File: config.mk
export PLATFORM = asap7
export DESIGN_NAME = counter_sweep_ctrl
export DESIGN_NICKNAME = d
export VERILOG_FILES = /design/src/rtl/counter_sweep_ctrl.sv
export SDC_FILE = /design/constraint.sdc
export NUM_CORES = 1
export LEC_CHECK = 0
export BUFFER_PORTS_ARGS = -buffer_cell BUFx2_ASAP7_75t_R
export CORE_ASPECT_RATIO = 0.6
export CORE_MARGIN = 2
export CORE_UTILIZATION = 56
export CORNER = WC
export CTS_CLUSTER_DIAMETER = 40
export DETAILED_ROUTE_END_ITERATION = 12
export PLACE_DENSITY = 0.92
export SLEW_MARGIN = 20
export SYNTH_ARGS = -nofsm -noshare
export SYNTH_HDL_FRONTEND = slang
export SYNTH_SLANG_ARGS = --single-unit
export TNS_END_PERCENT = 20
File: constraint.sdc
# times in ps, capacitances in fF
create_clock -name clk -period 1195 [get_ports clk]
set_input_delay 0 -clock clk [delete_from_list [all_inputs] [get_ports clk]]
set_output_delay 0 -clock clk [all_outputs]
set_load 1 [all_outputs]
File: src/rtl/counter_sweep_ctrl.sv
// counter_sweep_ctrl
// Sweep sequencer for the up/down/load counter. Accepts a command (start,
// end, pass count), loads the counter with start, then steps it toward the
// current target. It ping-pongs between the endpoints for the requested
// number of passes and pulses done at normal completion.
// Optional feature macro: CTR_PAUSE_EN adds a 'pause' input that freezes
// the sweep while in RUN.
module counter_sweep_ctrl #(
    parameter int WIDTH  = 4,
    parameter int PASS_W = 4
) (
    input  logic              clk,
    input  logic              rst,
    input  logic              cmd_valid,
    output logic              cmd_ready,
    input  logic [WIDTH-1:0]  cmd_start,
    input  logic [WIDTH-1:0]  cmd_end,
    input  logic [PASS_W-1:0] cmd_passes,
    input  logic              abort,
`ifdef CTR_PAUSE_EN
    input  logic              pause,
`endif
    input  logic [WIDTH-1:0]  ctr_value,
    output logic              ctr_load,
    output logic [WIDTH-1:0]  ctr_din,
    output logic              ctr_up_down,
    output logic              ctr_enable,
    output logic              busy,
    output logic              done,
    output logic [PASS_W-1:0] passes_left
);

    typedef enum logic [2:0] {
        S_IDLE,
        S_LOAD,
        S_RUN,
        S_TURN,
        S_DONE
    } state_t;

    state_t            state;
    logic [WIDTH-1:0]  start_q;
    logic [WIDTH-1:0]  end_q;
    logic              to_end_q;
    logic [WIDTH-1:0]  target;
    logic              at_target;
    logic              paused;

    // Current sweep target: odd passes head to end, even passes back to start
    always_comb begin
        target    = to_end_q ? end_q : start_q;
        at_target = (ctr_value == target);
    end

`ifdef CTR_PAUSE_EN
    // Pause only has an effect while sweeping
    always_comb begin
        paused = pause && (state == S_RUN);
    end
`else
    // Without the pause feature the sweep is never held
    always_comb begin
        paused = 1'b0;
    end
`endif

    // Combinational handshake and step enable; enable drops the same cycle the
    // counter reaches target so it never overshoots
    always_comb begin
        cmd_ready  = (state == S_IDLE);
        busy       = (state != S_IDLE);
        ctr_enable = (state == S_RUN) && !at_target && !paused;
    end

    // Sequencer state and all registered outputs
    always_ff @(posedge clk) begin
        if (rst) begin
            state       <= S_IDLE;
            ctr_load    <= 1'b0;
            ctr_din     <= '0;
            ctr_up_down <= 1'b1;
            done        <= 1'b0;
            passes_left <= '0;
            start_q     <= '0;
            end_q       <= '0;
            to_end_q    <= 1'b1;
        end else begin
            ctr_load <= 1'b0;
            done     <= 1'b0;
            if ((state != S_IDLE) && abort) begin
                state       <= S_IDLE;
                passes_left <= '0;
            end else begin
                case (state)
                    S_IDLE: begin
                        if (cmd_valid) begin
                            start_q     <= cmd_start;
                            end_q       <= cmd_end;
                            to_end_q    <= 1'b1;
                            ctr_din     <= cmd_start;
                            ctr_load    <= 1'b1;
                            ctr_up_down <= (cmd_end >= cmd_start);
                            passes_left <= (cmd_passes == '0) ? PASS_W'(1) : cmd_passes;
                            state       <= S_LOAD;
                        end
                    end
                    S_LOAD: begin
                        state <= S_RUN;
                    end
                    S_RUN: begin
                        if (!paused && at_target) begin
                            if (passes_left > PASS_W'(1)) begin
                                passes_left <= passes_left - PASS_W'(1);
                                to_end_q    <= !to_end_q;
                                ctr_up_down <= !ctr_up_down;
                                state       <= S_TURN;
                            end else begin
                                done  <= 1'b1;
                                state <= S_DONE;
                            end
                        end
                    end
                    S_TURN: begin
                        state <= S_RUN;
                    end
                    S_DONE: begin
                        passes_left <= '0;
                        state       <= S_IDLE;
                    end
                    default: begin
                        state <= S_IDLE;
                    end
                endcase
            end
        end
    end

endmodule
==> results of run 1 <==
## cell families after synthesis
| family | count (synthesis) | share of synthesized area [%] |
|---|---|---|
| flip-flops | 19 | 32.8 |
| adder cells (fa/ha/maj) | 3 | 2.33 |
| AO/OA/AOI/OAI | 35 | 22.7 |
| buffers and inverters | 39 | 14.1 |
| XOR/XNOR | 7 | 6.98 |
| AND/OR/NAND/NOR | 39 | 21.2 |
## synthesized netlist by cell type (all sizes together)
| cell | number |
|---|---|
| AO211 | 1 |
| BUF | 15 |
| NAND3 | 1 |
| AOI21 | 1 |
| AND4 | 1 |
| MAJ | 3 |
| INV | 24 |
| OR2 | 1 |
| NOR2 | 5 |
| AO22 | 1 |
| OA21 | 4 |
| NAND2 | 14 |
| XNOR2 | 6 |
| XOR2 | 1 |
| DFFHQN | 19 |
| AO21 | 14 |
| OR3 | 3 |
| OR5 | 1 |
| OR4 | 1 |
| AO221 | 3 |
| OA211 | 11 |
| AND2 | 6 |
| AND3 | 6 |
## flip-flops by register name, summed over array words and instances, names as in the netlist
| name | cells |
|---|---|
| to_end_q | 1 |
| ctr_up_down | 1 |
| end_q | 4 |
| start_q | 4 |
| state | 3 |
| ctr_load | 1 |
| passes_left | 4 |
| done | 1 |
## critical path, stage by stage (launching register included)
cell	delay (ps)
DFFHQNx1_ASAP7_75t_R	125
AND3x1_ASAP7_75t_R	109
INVx5_ASAP7_75t_R	25
OA211x2_ASAP7_75t_R	52
INVx1_ASAP7_75t_R	16
AO21x1_ASAP7_75t_R	61
AO221x1_ASAP7_75t_R	52
AND3x2_ASAP7_75t_R	42
## area by class of cell
class | count | area, µm²
Clock buffer | 4 | 0.423
Inverter | 24 | 1.11
Sequential cell | 19 | 5.54
Tap cell | 30 | 0.875
Multi-Input combinational cell | 84 | 9.00
Timing Repair Buffer | 58 | 4.23
Fill cell | 118 | 7.26
## final timing paths
check	startpoint	endpoint	slack (ps)	cells past startpoint
hold reg to reg	ctr_up_down	ctr_up_down	110	2
setup / recovery	state[1]	passes_left[1]	689	7
hold / removal	rst	state[2]	4	4
setup reg to reg	state[1]	passes_left[1]	689	7
## where the power goes
| part | switching (W) | internal, W |
|---|---|---|
| Sequential | 0.00000357 | 0.0000198 |
| Combinational | 0.0000136 | 0.0000162 |
| Clock | 0.00000469 | 0.00000476 |
| Total | 0.0000219 | 0.0000408 |
## metrics by stage
stage          setup slack, ps  total power (W)
2_1_floorplan              727        0.0000495
3_3_place_gp               711        0.0000520
3_5_place_dp               704        0.0000527
4_1_cts                    695        0.0000625
5_1_grt                    677        0.0000647
6_report                   689        0.0000629
## per-layer routing
layer	share of wire (%)	GRT usage, %
M7	0	0
M6	0	0
M5	5.2	2.12
M4	15	2.67
M3	43	9.65
M2	36	11.1
## what timing repair did
item | 4_1_cts | 5_1_grt
hold buffers | 23 | 2
hold endpoints to repair | 16 | 2
resized for setup | 0 | 0
## placed cells by master, fill, tap and decap left out, drive strengths merged
master,Yosys,final
XOR2,1,1
AND2,6,6
AO221,3,3
OA211,11,11
DFFHQN,19,19
NAND2,14,14
AO211,1,1
OR2,1,1
AND4,1,1
AO21,14,14
XNOR2,6,6
INV,24,24
OR5,1,1
MAJ,3,3
OR3,3,3
OR4,1,1
NOR2,5,5
AO22,1,1
OA21,4,4
AOI21,1,1
AND3,6,6
BUF,15,62
NAND3,1,1
==> impl.org, run 1 <==
** Placed design
- Weighted congestion reported at the end of routability-driven placement :: roughly 0.52
- Final HPWL DP :: 296 µm
- Inst Count DP :: 190
- Port buffering added 33 buffers.
- Dpl cell area :: 18.9 µm²

** Worst setup path
- STA classifies the critical path startpoint as a register.
- Arrival time reported for the critical path endpoint :: 555 ps
- Category of the critical setup timing path :: register to register
- Data required time at the worst endpoint :: 1244 ps
- STA classifies the critical path endpoint as a register.
- Of all nets on the critical path, the largest fanout is 9.

** Logic synthesis
- Syn Inst Count :: about 140
- Netlist area before placement :: between 15 and 20 µm²
- Synth cell types :: 30
- Area fraction of the dominant cell type after synthesis :: between 30% and 40%
- Seq/Total Area, Yosys :: 32.8%
- The number of nets in the synthesized netlist is 162.
- For this run, the number of Yosys warnings is 1.
- By area the synthesized netlist is led by DFFHQNx1_ASAP7_75t_R, OA211x2_ASAP7_75t_R, AO21x1_ASAP7_75t_R.
- Post-synthesis cell type with the largest combined area :: DFFHQNx1_ASAP7_75t_R
- The average instance in the mapped netlist occupies ~0.12 µm².
- Synthesis-stage register bit count :: 19

** Global routing
- In the global route stage, overall resource usage came out at 5.23%.
- Wire length of the first global-routing pass :: 613 µm
- Pin count of the biggest net entering global routing :: 13
- Vias in the first global route :: ~1300
- Summed over all layers, the global routing overflow is 0.

** Timing
- Ratio of final minimum period to clock period :: 42.4%
- The routed design could run at a clock period as short as 506 ps.
- For the pin with the worst max-slew slack, the measured transition is ~160 ps.
- Setup TNS Final :: 0 ps
- Headroom to the max-slew limit came out at 51.2%.
- The number of failing hold endpoints at the final stage was 0.
- Setup repair after global routing missed its margin :: false
- F_max :: 1980 MHz
- Fin. max-slew vios :: 0
- The clock arrives with 8.12 ps of skew.
- Hold is met by 3.67 ps.
- Setup violations, final :: 0

** Layout
- Once layout is done, the placed cells without fillers occupy about 21 µm².
- Nets :: 210
- Fraction of final layout cells sized beyond drive strength 1 :: just over 50%
- Compared with the post-synthesis result, the final layout area differs by 25.2%.
- The finished layout holds 219 standard cells, fillers aside.
- # diodes :: 0
- At the end of the flow the core is filled with cells to 74.5%.

** Run status
- Status :: complete, no violations

** Floorplanning
- Initial Util :: 59.5%
- 34 I/O pins were placed.
- Y dimension of the die :: about 8.3 µm
- Measured along the x axis, the die boundary spans 11.1 µm.
- Core Rows :: 15
- After floorplanning, the core was sized to cover between 20 and 30 µm².
- The die covers about 92 µm².

** Detailed routing
- Total routed wirelength :: 387 µm
- The first routing iteration left 67 violations.
- Summed over all nets, wire length on M3 after detailed routing comes to 168 µm.
- Vias post-DR :: 1402
- After detailed routing, the average wire length per cell comes to 1.77 µm.
- The first TritonRoute pass finished after 4 iterations.
- Average vias per placed instance :: 6.40
- Routed M2 length :: approximately 140 µm
- After detailed routing, the M4 layer carries 57 µm of wire.
- Antenna Nets Post-Route :: 0
- In the routed design, unresolved DRC markers number 0.

** Clocking
- The cell sitting at the root of the clock tree is a BUFx2_ASAP7_75t_R.
- In this run, CTS created clock tree buffers numbering 3.
- Number of post-CTS setup repair buffers :: 0
- TritonCTS clock tree :: done
- The clock net in this run drives a total of 19 sinks.
- In this run the deepest clock path goes through 2 buffers.
- Clock latency on the worst-skew pair, taken at its later pin, is 71 ps.
- After clock tree synthesis, the clock-pin slew on the worst setup and hold paths is 54 ps.
- In this run the number of H-tree levels came out at 1.

** Run
- Max-cap violations in this run came to 0.

** Power
- For this design the static power due to leakage is 246 nW.
- For this design the ratio of total power to cell area is between 2000 and 3000 nW/µm².
- The worst-case IR drop observed on VDD is between 0.6 and 0.7 mV.

** Hold path
- The min-delay analysis places its worst path in the category primary input to register.
Power figures use the tool's default switching activity.
==> run 2, diff against run 1 <==
--- a/config.mk
+++ b/config.mk
@@ -5,14 +5,15 @@
 export SDC_FILE = /design/constraint.sdc
 export NUM_CORES = 1
 export LEC_CHECK = 0
+export ABC_AREA = 1
 export BUFFER_PORTS_ARGS = -buffer_cell BUFx2_ASAP7_75t_R
 export CORE_ASPECT_RATIO = 0.6
 export CORE_MARGIN = 2
-export CORE_UTILIZATION = 56
+export CORE_UTILIZATION = 55
 export CORNER = WC
 export CTS_CLUSTER_DIAMETER = 40
 export DETAILED_ROUTE_END_ITERATION = 12
-export PLACE_DENSITY = 0.92
+export PLACE_DENSITY = 0.89
 export SLEW_MARGIN = 20
 export SYNTH_ARGS = -nofsm -noshare
 export SYNTH_HDL_FRONTEND = slang
==> constraint.sdc (replaced) <==
# times in ps, capacitances in fF
create_clock -name clk -period 510 [get_ports clk]
set_input_delay 0 -clock clk [delete_from_list [all_inputs] [get_ports clk]]
set_output_delay 0 -clock clk [all_outputs]
set_load 1 [all_outputs]
==> run 2 against run 1 <==
  * First-iteration DRC count fell by 30%
  * Sequential cell count unchanged
  * Clock skew decreased by 0.54 ps
  * Largest power group unchanged
==> impl.org, run 2 <==
** Run status
- The run finished with clean final reports.

** Global routing
- Pin count of the biggest net entering global routing :: 18
- Vias in the first global route :: approximately 1500
- Global routing used under 10% of the available tracks.
- Final global-route overflow total :: 0
- The first global-routing pass estimated 721 µm of wire.

** Hold path
- In this run the most critical hold path is launched from abort.
- Type of the tightest min-delay check :: primary input to register
- The worst hold path terminates at passes_left[0].
- Worst hold path cell count :: 3

** Logic synthesis
- Top cells by area, synth :: DFFHQNx1_ASAP7_75t_R, NAND2x1_ASAP7_75t_R, OAI21x1_ASAP7_75t_R
- Yosys synthesis warning count :: 1
- Netlist area before placement :: 21.1 µm²
- Summing the areas of all compound-gate instances in the mapped netlist gives about 28% of the synthesized area.
- After synthesis, the mean cell area works out to 0.114 µm².
- Most frequently used cell type in the post-synthesis netlist :: INVx1_ASAP7_75t_R
- Synthesized-area fraction occupied by and/or/nand/nor cells :: 31.6%
- DFFHQNx1_ASAP7_75t_R takes more of the synthesized area than any other cell.
- Share of synthesized registers carrying an async set or reset :: 0%
- After synthesis, flip-flops and latches occupy 26.2% of the total area.
- The top cell type by area accounts for 26.2% of the synthesized area.
- Of the total synthesized cell area, the portion taken by XOR and XNOR cells is 0.760%.
- Synthesis-stage register bit count :: 19
- Adder-cell share of the synthesized area :: 0.622%
- The commonest cells after synthesis are INVx1_ASAP7_75t_R, NAND2x1_ASAP7_75t_R, DFFHQNx1_ASAP7_75t_R.
- Dominant combinational cell family by area after synthesis :: simple AND/OR/NAND/NOR gates
- The most used flip-flop cell after synthesis is DFFHQNx1_ASAP7_75t_R.
- Synth cell types :: 30
- Synthesis produced a netlist whose cell count is ~190.
- Counting every net in the synthesized netlist gives 206.

** Detailed routing
- After detailed routing, the average wire length per cell comes to 1.63 µm.
- Remaining design rule violation count :: 0
- For this run, the detailed router's first-pass iteration total came to 2.
- Routed wl M4 :: 50 µm
- Routed M2 length :: 190 µm
- The routed layout has between 1500 and 2000 vias.
- Highest layer used for signal routing :: M5
- Average vias per placed instance :: 6.19
- Violation count after the first detailed-route iteration :: 47
- The detail route stage leaves a number of antenna-violating nets equal to 0.
- In the detailed route, the total length drawn on M3 is ~180 µm.
- Total routed wirelength :: 444 µm

** Layout
- Nets :: 259
- The number of antenna diodes in the final layout is 0.
- Synth-to-Final Area Change :: 23.4%
- Fraction of final layout cells sized beyond drive strength 1 :: between 30% and 40%
- Most common cell after layout, fill and taps aside :: BUFx2_ASAP7_75t_R
- Number of filler cells placed in the layout :: 162
- The count of cells in the finished layout, fillers not included, comes to 272.
- Leaving out fill and tap cells, the most frequent cells in the layout are BUFx2_ASAP7_75t_R, INVx1_ASAP7_75t_R, NAND2x1_ASAP7_75t_R, DFFHQNx1_ASAP7_75t_R, NOR2x1_ASAP7_75t_R.
- In the final layout, the registers with the most flip-flops are end_q: 4 flops, passes_left: 4 flops, start_q: 4 flops.

** Clocking
- Reg clk slew, reported paths :: approximately 60 ps
- CTS built an H-tree with a depth of 1.
- TritonCTS built the clock tree.
- Number of cells upsized or downsized after cts :: 0
- The tree is rooted in a BUFx2_ASAP7_75t_R.
- Number of clock sinks seen by CTS :: 19
- Source-to-sink clock delay at the later pin of the worst-skew pair :: 72 ps
- CTS buffer count :: 3
- CTS Buffer Depth :: 2

** Worst setup path
- Worst flop-to-flop path startpoint :: to_end_q
- Category of the critical setup timing path :: register to register
- Kind of capture point of the worst setup path :: register
- The slowest stage of the critical path is the DFFHQNx1_ASAP7_75t_R cell.
- Counting stages on the worst path, the most repeated cell is NAND2x1_ASAP7_75t_R.
- The worst setup path is launched from a register.
- On the worst path, the slowest cell contributes a delay of 102 ps.
- The setup check on the worst reg-to-reg path leaves a slack of 20 ps.
- Reg-to-Reg End :: ctr_up_down
- STA puts the critical path data required time at 565 ps.
- The worst register-to-register path has a depth of 11.
- Crit-path max FO :: 11
- Cells traversed along the worst timing path :: BUFx2 -> NAND2x2 -> AOI21x1 -> INVx1 -> NAND2x1 -> NAND2x1 -> NOR2x1 -> OAI21x1 -> OAI21x1 -> NAND2x1 -> BUFx2
- Data arrives at the worst endpoint at 545 ps.

** Placed design
- Weighted congestion reported at the end of routability-driven placement :: between 0.5 and 0.6
- In this run, placement finished with an instance count of 242.
- Buffers placed on the I/O ports in this run total 33.
- Final HPWL DP :: 348 µm

** Power
- Summed over all nets, the switching power comes to between 0.0001 and 0.00015 W.
- Sequential cells account for 26.6% of the total power.
- Proportion of power drawn by combinational gates :: 60.4%
- After layout, the design draws a total of 0.000249 W.
- Switching fraction of total power :: 45.2%
- Summed over all cells, the static leakage comes to 287 nW.
- The share of total power dissipated in the clock network is 13.0%.
- Maximum vdd drop :: 2.97 mV
- Pwr Density :: approximately 9600 nW/µm²
- Internal Power :: 0.000136 W

** Timing
- Static timing analysis puts the maximum clock frequency at 2040 MHz.
- Worst-case hold slack :: 0.983 ps
- Setup repair after global routing left no endpoint under its margin.
- For the final database, setup skew stands at about 7.6 ps.
- For the final routed database, the setup TNS stands at 0 ps.
- Setup violations remaining at the end of the flow were counted as 0.
- Worst slew margin :: 60.9%
- The number of failing hold endpoints at the final stage is 0.
- For the pin with the worst max-slew slack, the measured transition is 125 ps.
- The number of pins exceeding their max-slew limit in the final report is 0.
- The clock period could shrink to just under 500 ps.
- Ratio of final minimum period to clock period :: 96.1%

** Floorplanning
- Total die area :: 106 µm²
- Initial Util :: between 50% and 60%
- Core Box Area :: 36.4 µm²
- The floorplan step set the die width to 12.0 µm.
- During I/O placement, the number of pins put on the boundary was 34.
- Measured along the y axis, the die boundary spans between 8 and 9 µm.
- Core Rows :: 17

** Run
- Number of maximum-capacitance violations :: 0
## run 2: timing repair
| item | CTS | global route |
|---|---|---|
| setup buffers | 0 | 0 |
| endpoints found under the setup margin | 0 | 0 |
| hold buffers | 24 | 2 |
| endpoints found under the hold margin | 17 | 2 |
## run 2: worst max-delay path, delay by kind of cell (launching register included)
kind,cells,cell delay [ps]
flops,1,102
compound gates,3,123
simple gates,5,127
buf+inv,3,120
## run 2: cell type report
type	count	area [µm²]	share of cell area [%]
clock buffer	4	0.656	2.52
inverter	37	1.71	6.55
multi-input combinational	118	12.8	49.1
sequential	19	5.54	21.3
tap	34	0.991	3.81
timing repair buffer	60	4.37	16.8
## run 2: cells by family after synthesis
family / after synthesis
AOI/OAI and AO/OA: 49
and+or+nand+nor: 67
DFF: 19
buffers and inverters: 49
xor gates and xnor gates: 1
adders and majority gates: 1
## run 2: how the worst max path moves through the flow
stage	start	end	depth (start not counted)
CTS	to_end_q	ctr_up_down	11
global placement	to_end_q	ctr_up_down	10
detailed placement	to_end_q	to_end_q	10
finish	to_end_q	ctr_up_down	11
floorplan	to_end_q	ctr_up_down	10
global route	to_end_q	ctr_up_down	11
## run 2: power groups by stage
stage / combinational [W] / clock [W] / sequential [W]
3_3_place_gp: 0.000145 / 0 / 0.0000674
2_1_floorplan: 0.000129 / 0 / 0.0000663
4_1_cts: 0.000151 / 0.0000322 / 0.0000659
3_5_place_dp: 0.000146 / 0 / 0.0000676
6_report: 0.000151 / 0.0000324 / 0.0000662
5_1_grt: 0.000158 / 0.0000330 / 0.0000667
## run 2: per-stage QoR
stage               util [%]  setup slack [ps]  instance area (µm²)
detailed placement      64.5              54.6                 23.5
floorplan                  -               102                 21.1
global route            71.5              7.67                 26.1
finish                  71.5              19.8                 26.1
global placement        64.5              65.7                 23.5
CTS                     71.1              22.6                 25.9
## run 2: per-layer routing
layer | track usage (%) | up-vias
M7 | 0 | -
M6 | 0 | 0
M5 | 1.34 | 0
M4 | 2.37 | 25
M3 | 8.80 | 115
M2 | 12.5 | 853
M1 | - | 690
==> run 3, diff against run 2 <==
--- a/config.mk
+++ b/config.mk
@@ -9,11 +9,12 @@
 export BUFFER_PORTS_ARGS = -buffer_cell BUFx2_ASAP7_75t_R
 export CORE_ASPECT_RATIO = 0.6
 export CORE_MARGIN = 2
-export CORE_UTILIZATION = 55
+export CORE_UTILIZATION = 56
 export CORNER = WC
+export CTS_BUF_LIST = BUFx8_ASAP7_75t_R
 export CTS_CLUSTER_DIAMETER = 40
 export DETAILED_ROUTE_END_ITERATION = 12
-export PLACE_DENSITY = 0.89
+export PLACE_DENSITY = 0.9
 export SLEW_MARGIN = 20
 export SYNTH_ARGS = -nofsm -noshare
 export SYNTH_HDL_FRONTEND = slang
==> run 3 against run 2 <==
  * Total power decreased by 2.4%
  * Critical endpoint is now passes_left[1]
  * Final area fell by 4.6%
  * Via count shrank 4.2%
  * Largest cell class unchanged
  * Non-clock buffer count decreased by 16
  * Combinational power shrank 3%
  * Worst setup slack improved by 25 ps
  * Sequential power up 1%
  * Core utilization shrank 2.4 points
  * Global-route usage is 0.074 points higher
==> impl.org, run 3 (synthesis gave the netlist of run 2 again) <==
** Floorplanning
- From left edge to right edge, the die measures between 10 and 15 µm.
- Num ports :: 34
- Once the floorplan was initialized, standard cells occupied 58.7% of the core.
- Y dimension of the die :: 8.76 µm
- Core Rows :: 17
- The die covers 104 µm².
- The floorplan step defined a core boundary enclosing 35.9 µm².

** Worst setup path
- Kind of start point of the critical path :: register
- Depth of the most critical reg-to-reg path :: 9
- The critical path is of the register to register type.
- Crit-path max FO :: 9
- Arrival time reported for the critical path endpoint :: 506 ps
- Data required time at the worst endpoint :: roughly 550 ps
- Kind of capture point of the worst setup path :: register

** Hold path
- Type of the tightest min-delay check :: primary input to register
- Along the worst hold path, the cell count comes to 4.

** Layout
- Fraction of final layout cells sized beyond drive strength 1 :: 34.7%
- After the flow finishes, the layout carries non-filler instances totaling between 200 and 300.
- Most common cell after layout, fill and taps aside :: BUFx2_ASAP7_75t_R
- The net count of the finished layout is 243.
- Biggest regs :: end_q: 4 flops, passes_left: 4 flops, start_q: 4 flops
- In the layout the commonest cells are BUFx2_ASAP7_75t_R, INVx1_ASAP7_75t_R, NAND2x1_ASAP7_75t_R, DFFHQNx1_ASAP7_75t_R, NOR2x1_ASAP7_75t_R.
- Synth-to-Final Area Change :: 17.7%
- # diodes :: 0
- Summing all non-filler instances in the final layout gives an area of 24.8 µm².

** Clocking
- CTS root buffer :: BUFx8_ASAP7_75t_R
- Clock latency on the worst-skew pair, taken at its later pin, is 64 ps.
- Number of clock sinks seen by CTS :: 19
- Maximum level of the CTS H-tree :: 1
- Post-CTS timing repair inserted 0 buffers for setup.
- No sink is reached through more buffers than the 2 on the longest clock path.
- TritonCTS clock tree :: done
- CTS buffer count :: 3
- After clock tree synthesis, the clock-pin slew on the worst setup and hold paths is 24 ps.

** Timing
- Setup violations, final :: 0
- Counting I/O delays and the setup requirement, the final critical path takes between 400 and 500 ps.
- Slack of the critical path :: 44.4 ps
- Timing would allow up to 2150 MHz.
- After routing, the total negative slack on setup checks comes to 0 ps.
- Worst slew margin :: a little over three fifths
- Max Clock Skew :: 3.04 ps
- At the pin with the least slew margin, the transition time is 120 ps.
- Setup repair after global routing left no endpoint under its margin.
- Final hold violations :: 0
- The number of pins exceeding their max-slew limit in the final report came to 0.
- Ratio of final minimum period to clock period :: 91.3%

** Placed design
- The count of buffers added on input and output ports is 33.
- Dpl cell area :: 23.5 µm²
- Prior to clock tree synthesis, the placed netlist has a worst setup slack of roughly 47 ps.
- Weighted congestion reported at the end of routability-driven placement :: about 0.6
- The number of placed instances, taps included, is 242.
- Final HPWL DP :: 353 µm

** Detailed routing
- After detailed routing, the number of vias per cell comes to 6.30.
- After the first detailed-routing iteration, the DRC count stood at 37.
- For this run, design rule violations remaining after detail routing come to 0.
- Total routed wirelength :: 437 µm
- Antenna Nets Post-Route :: 0
- After detailed routing, the average wire length per cell comes to 1.71 µm.
- Vias post-DR :: 1613
- The pre-antenna-repair detailed-routing pass consisted of 4 iterations.

** Power
- Pwr Density :: 9790 nW/µm²
- For this design the static power due to leakage is 269 nW.
- Maximum vdd drop :: about 3.6 mV
- Power consumption :: approximately 0.00024 W

** Global routing
- Global routing finished with a remaining overflow of 0.
- Entering global routing, the biggest net connects 18 pins.
- In the global route stage, overall resource usage came out at 5.21%.
- The number of global-route vias before repair came to 1468.
- Wire length of the first global-routing pass :: slightly above 700 µm

** Run status
- Status :: complete, no violations

** Run
- Number of maximum-capacitance violations :: 0
run 3: cell types whose count changed in the layout (fill, tap and decap cells not counted):
cell                before  now
BUFx2_ASAP7_75t_R       63   44
BUFx24_ASAP7_75t_R       1    0
BUFx8_ASAP7_75t_R        0    3
INVx4_ASAP7_75t_R        0    1
run 3: area by class of cell:
class / instances / area [µm²]
clock inverter: 1 / 0.0875
clock buffer: 3 / 0.525
multi-input combinational: 118 / 12.8
timing repair buffer: 44 / 3.21
inverter: 37 / 1.71
tap: 34 / 0.991
sequential: 19 / 5.54
fill: 174 / 11.1
run 3: through the flow:
step | util [%] | hold WS, ps
6_report | 69.1 | 2.86
5_1_grt | 69.1 | 3.91
4_1_cts | 69.1 | 0.280
3_5_place_dp | 65.4 | 36.4
3_3_place_gp | 65.4 | 36.2
2_1_floorplan | - | -4.65
run 3: final timing paths:
check | from | slack (ps) | end
setup / recovery | to_end_q | 44 | passes_left[1]
hold / removal | rst | 3 | ctr_up_down
setup reg to reg | to_end_q | 44 | passes_left[1]
hold reg to reg | ctr_up_down | 97 | ctr_up_down
run 3: report_power, final:
part / switching [W] / internal (W) / total [W]
Clock: 0.0000124 / 0.0000164 / 0.0000289
Sequential: 0.0000117 / 0.0000553 / 0.0000671
Combinational: 0.0000879 / 0.0000592 / 0.000147
Total: 0.000112 / 0.000131 / 0.000243
run 3: per-layer routing:
layer	up-vias	routed length [µm]	part of all wire (%)	track usage (%)
M5	0	13	3.0	1.03
M3	99	183	42	8.90
M1	658	-	-	-
M6	0	0	0	0
M7	-	0	0	0
M2	834	181	41	12.6
M4	22	58	13	2.93
run 3: worst max-delay path, stage by stage, from the launching register on:
cell and delay (ps):
DFFHQNx1_ASAP7_75t_R 113, BUFx2_ASAP7_75t_R 76, AND2x4_ASAP7_75t_R 40, OAI21x1_ASAP7_75t_R 17, AND2x2_ASAP7_75t_R 34, NAND2x1_ASAP7_75t_R 17
NOR2x1_ASAP7_75t_R 27, OAI21x1_ASAP7_75t_R 63, OAI21x1_ASAP7_75t_R 33, AOI21x1_ASAP7_75t_R 20
run 3: what timing repair did:
action	CTS	global route
resized for setup	0	0
setup endpoints to repair	0	0
hold endpoints to repair	11	0
hold buffers	10	0
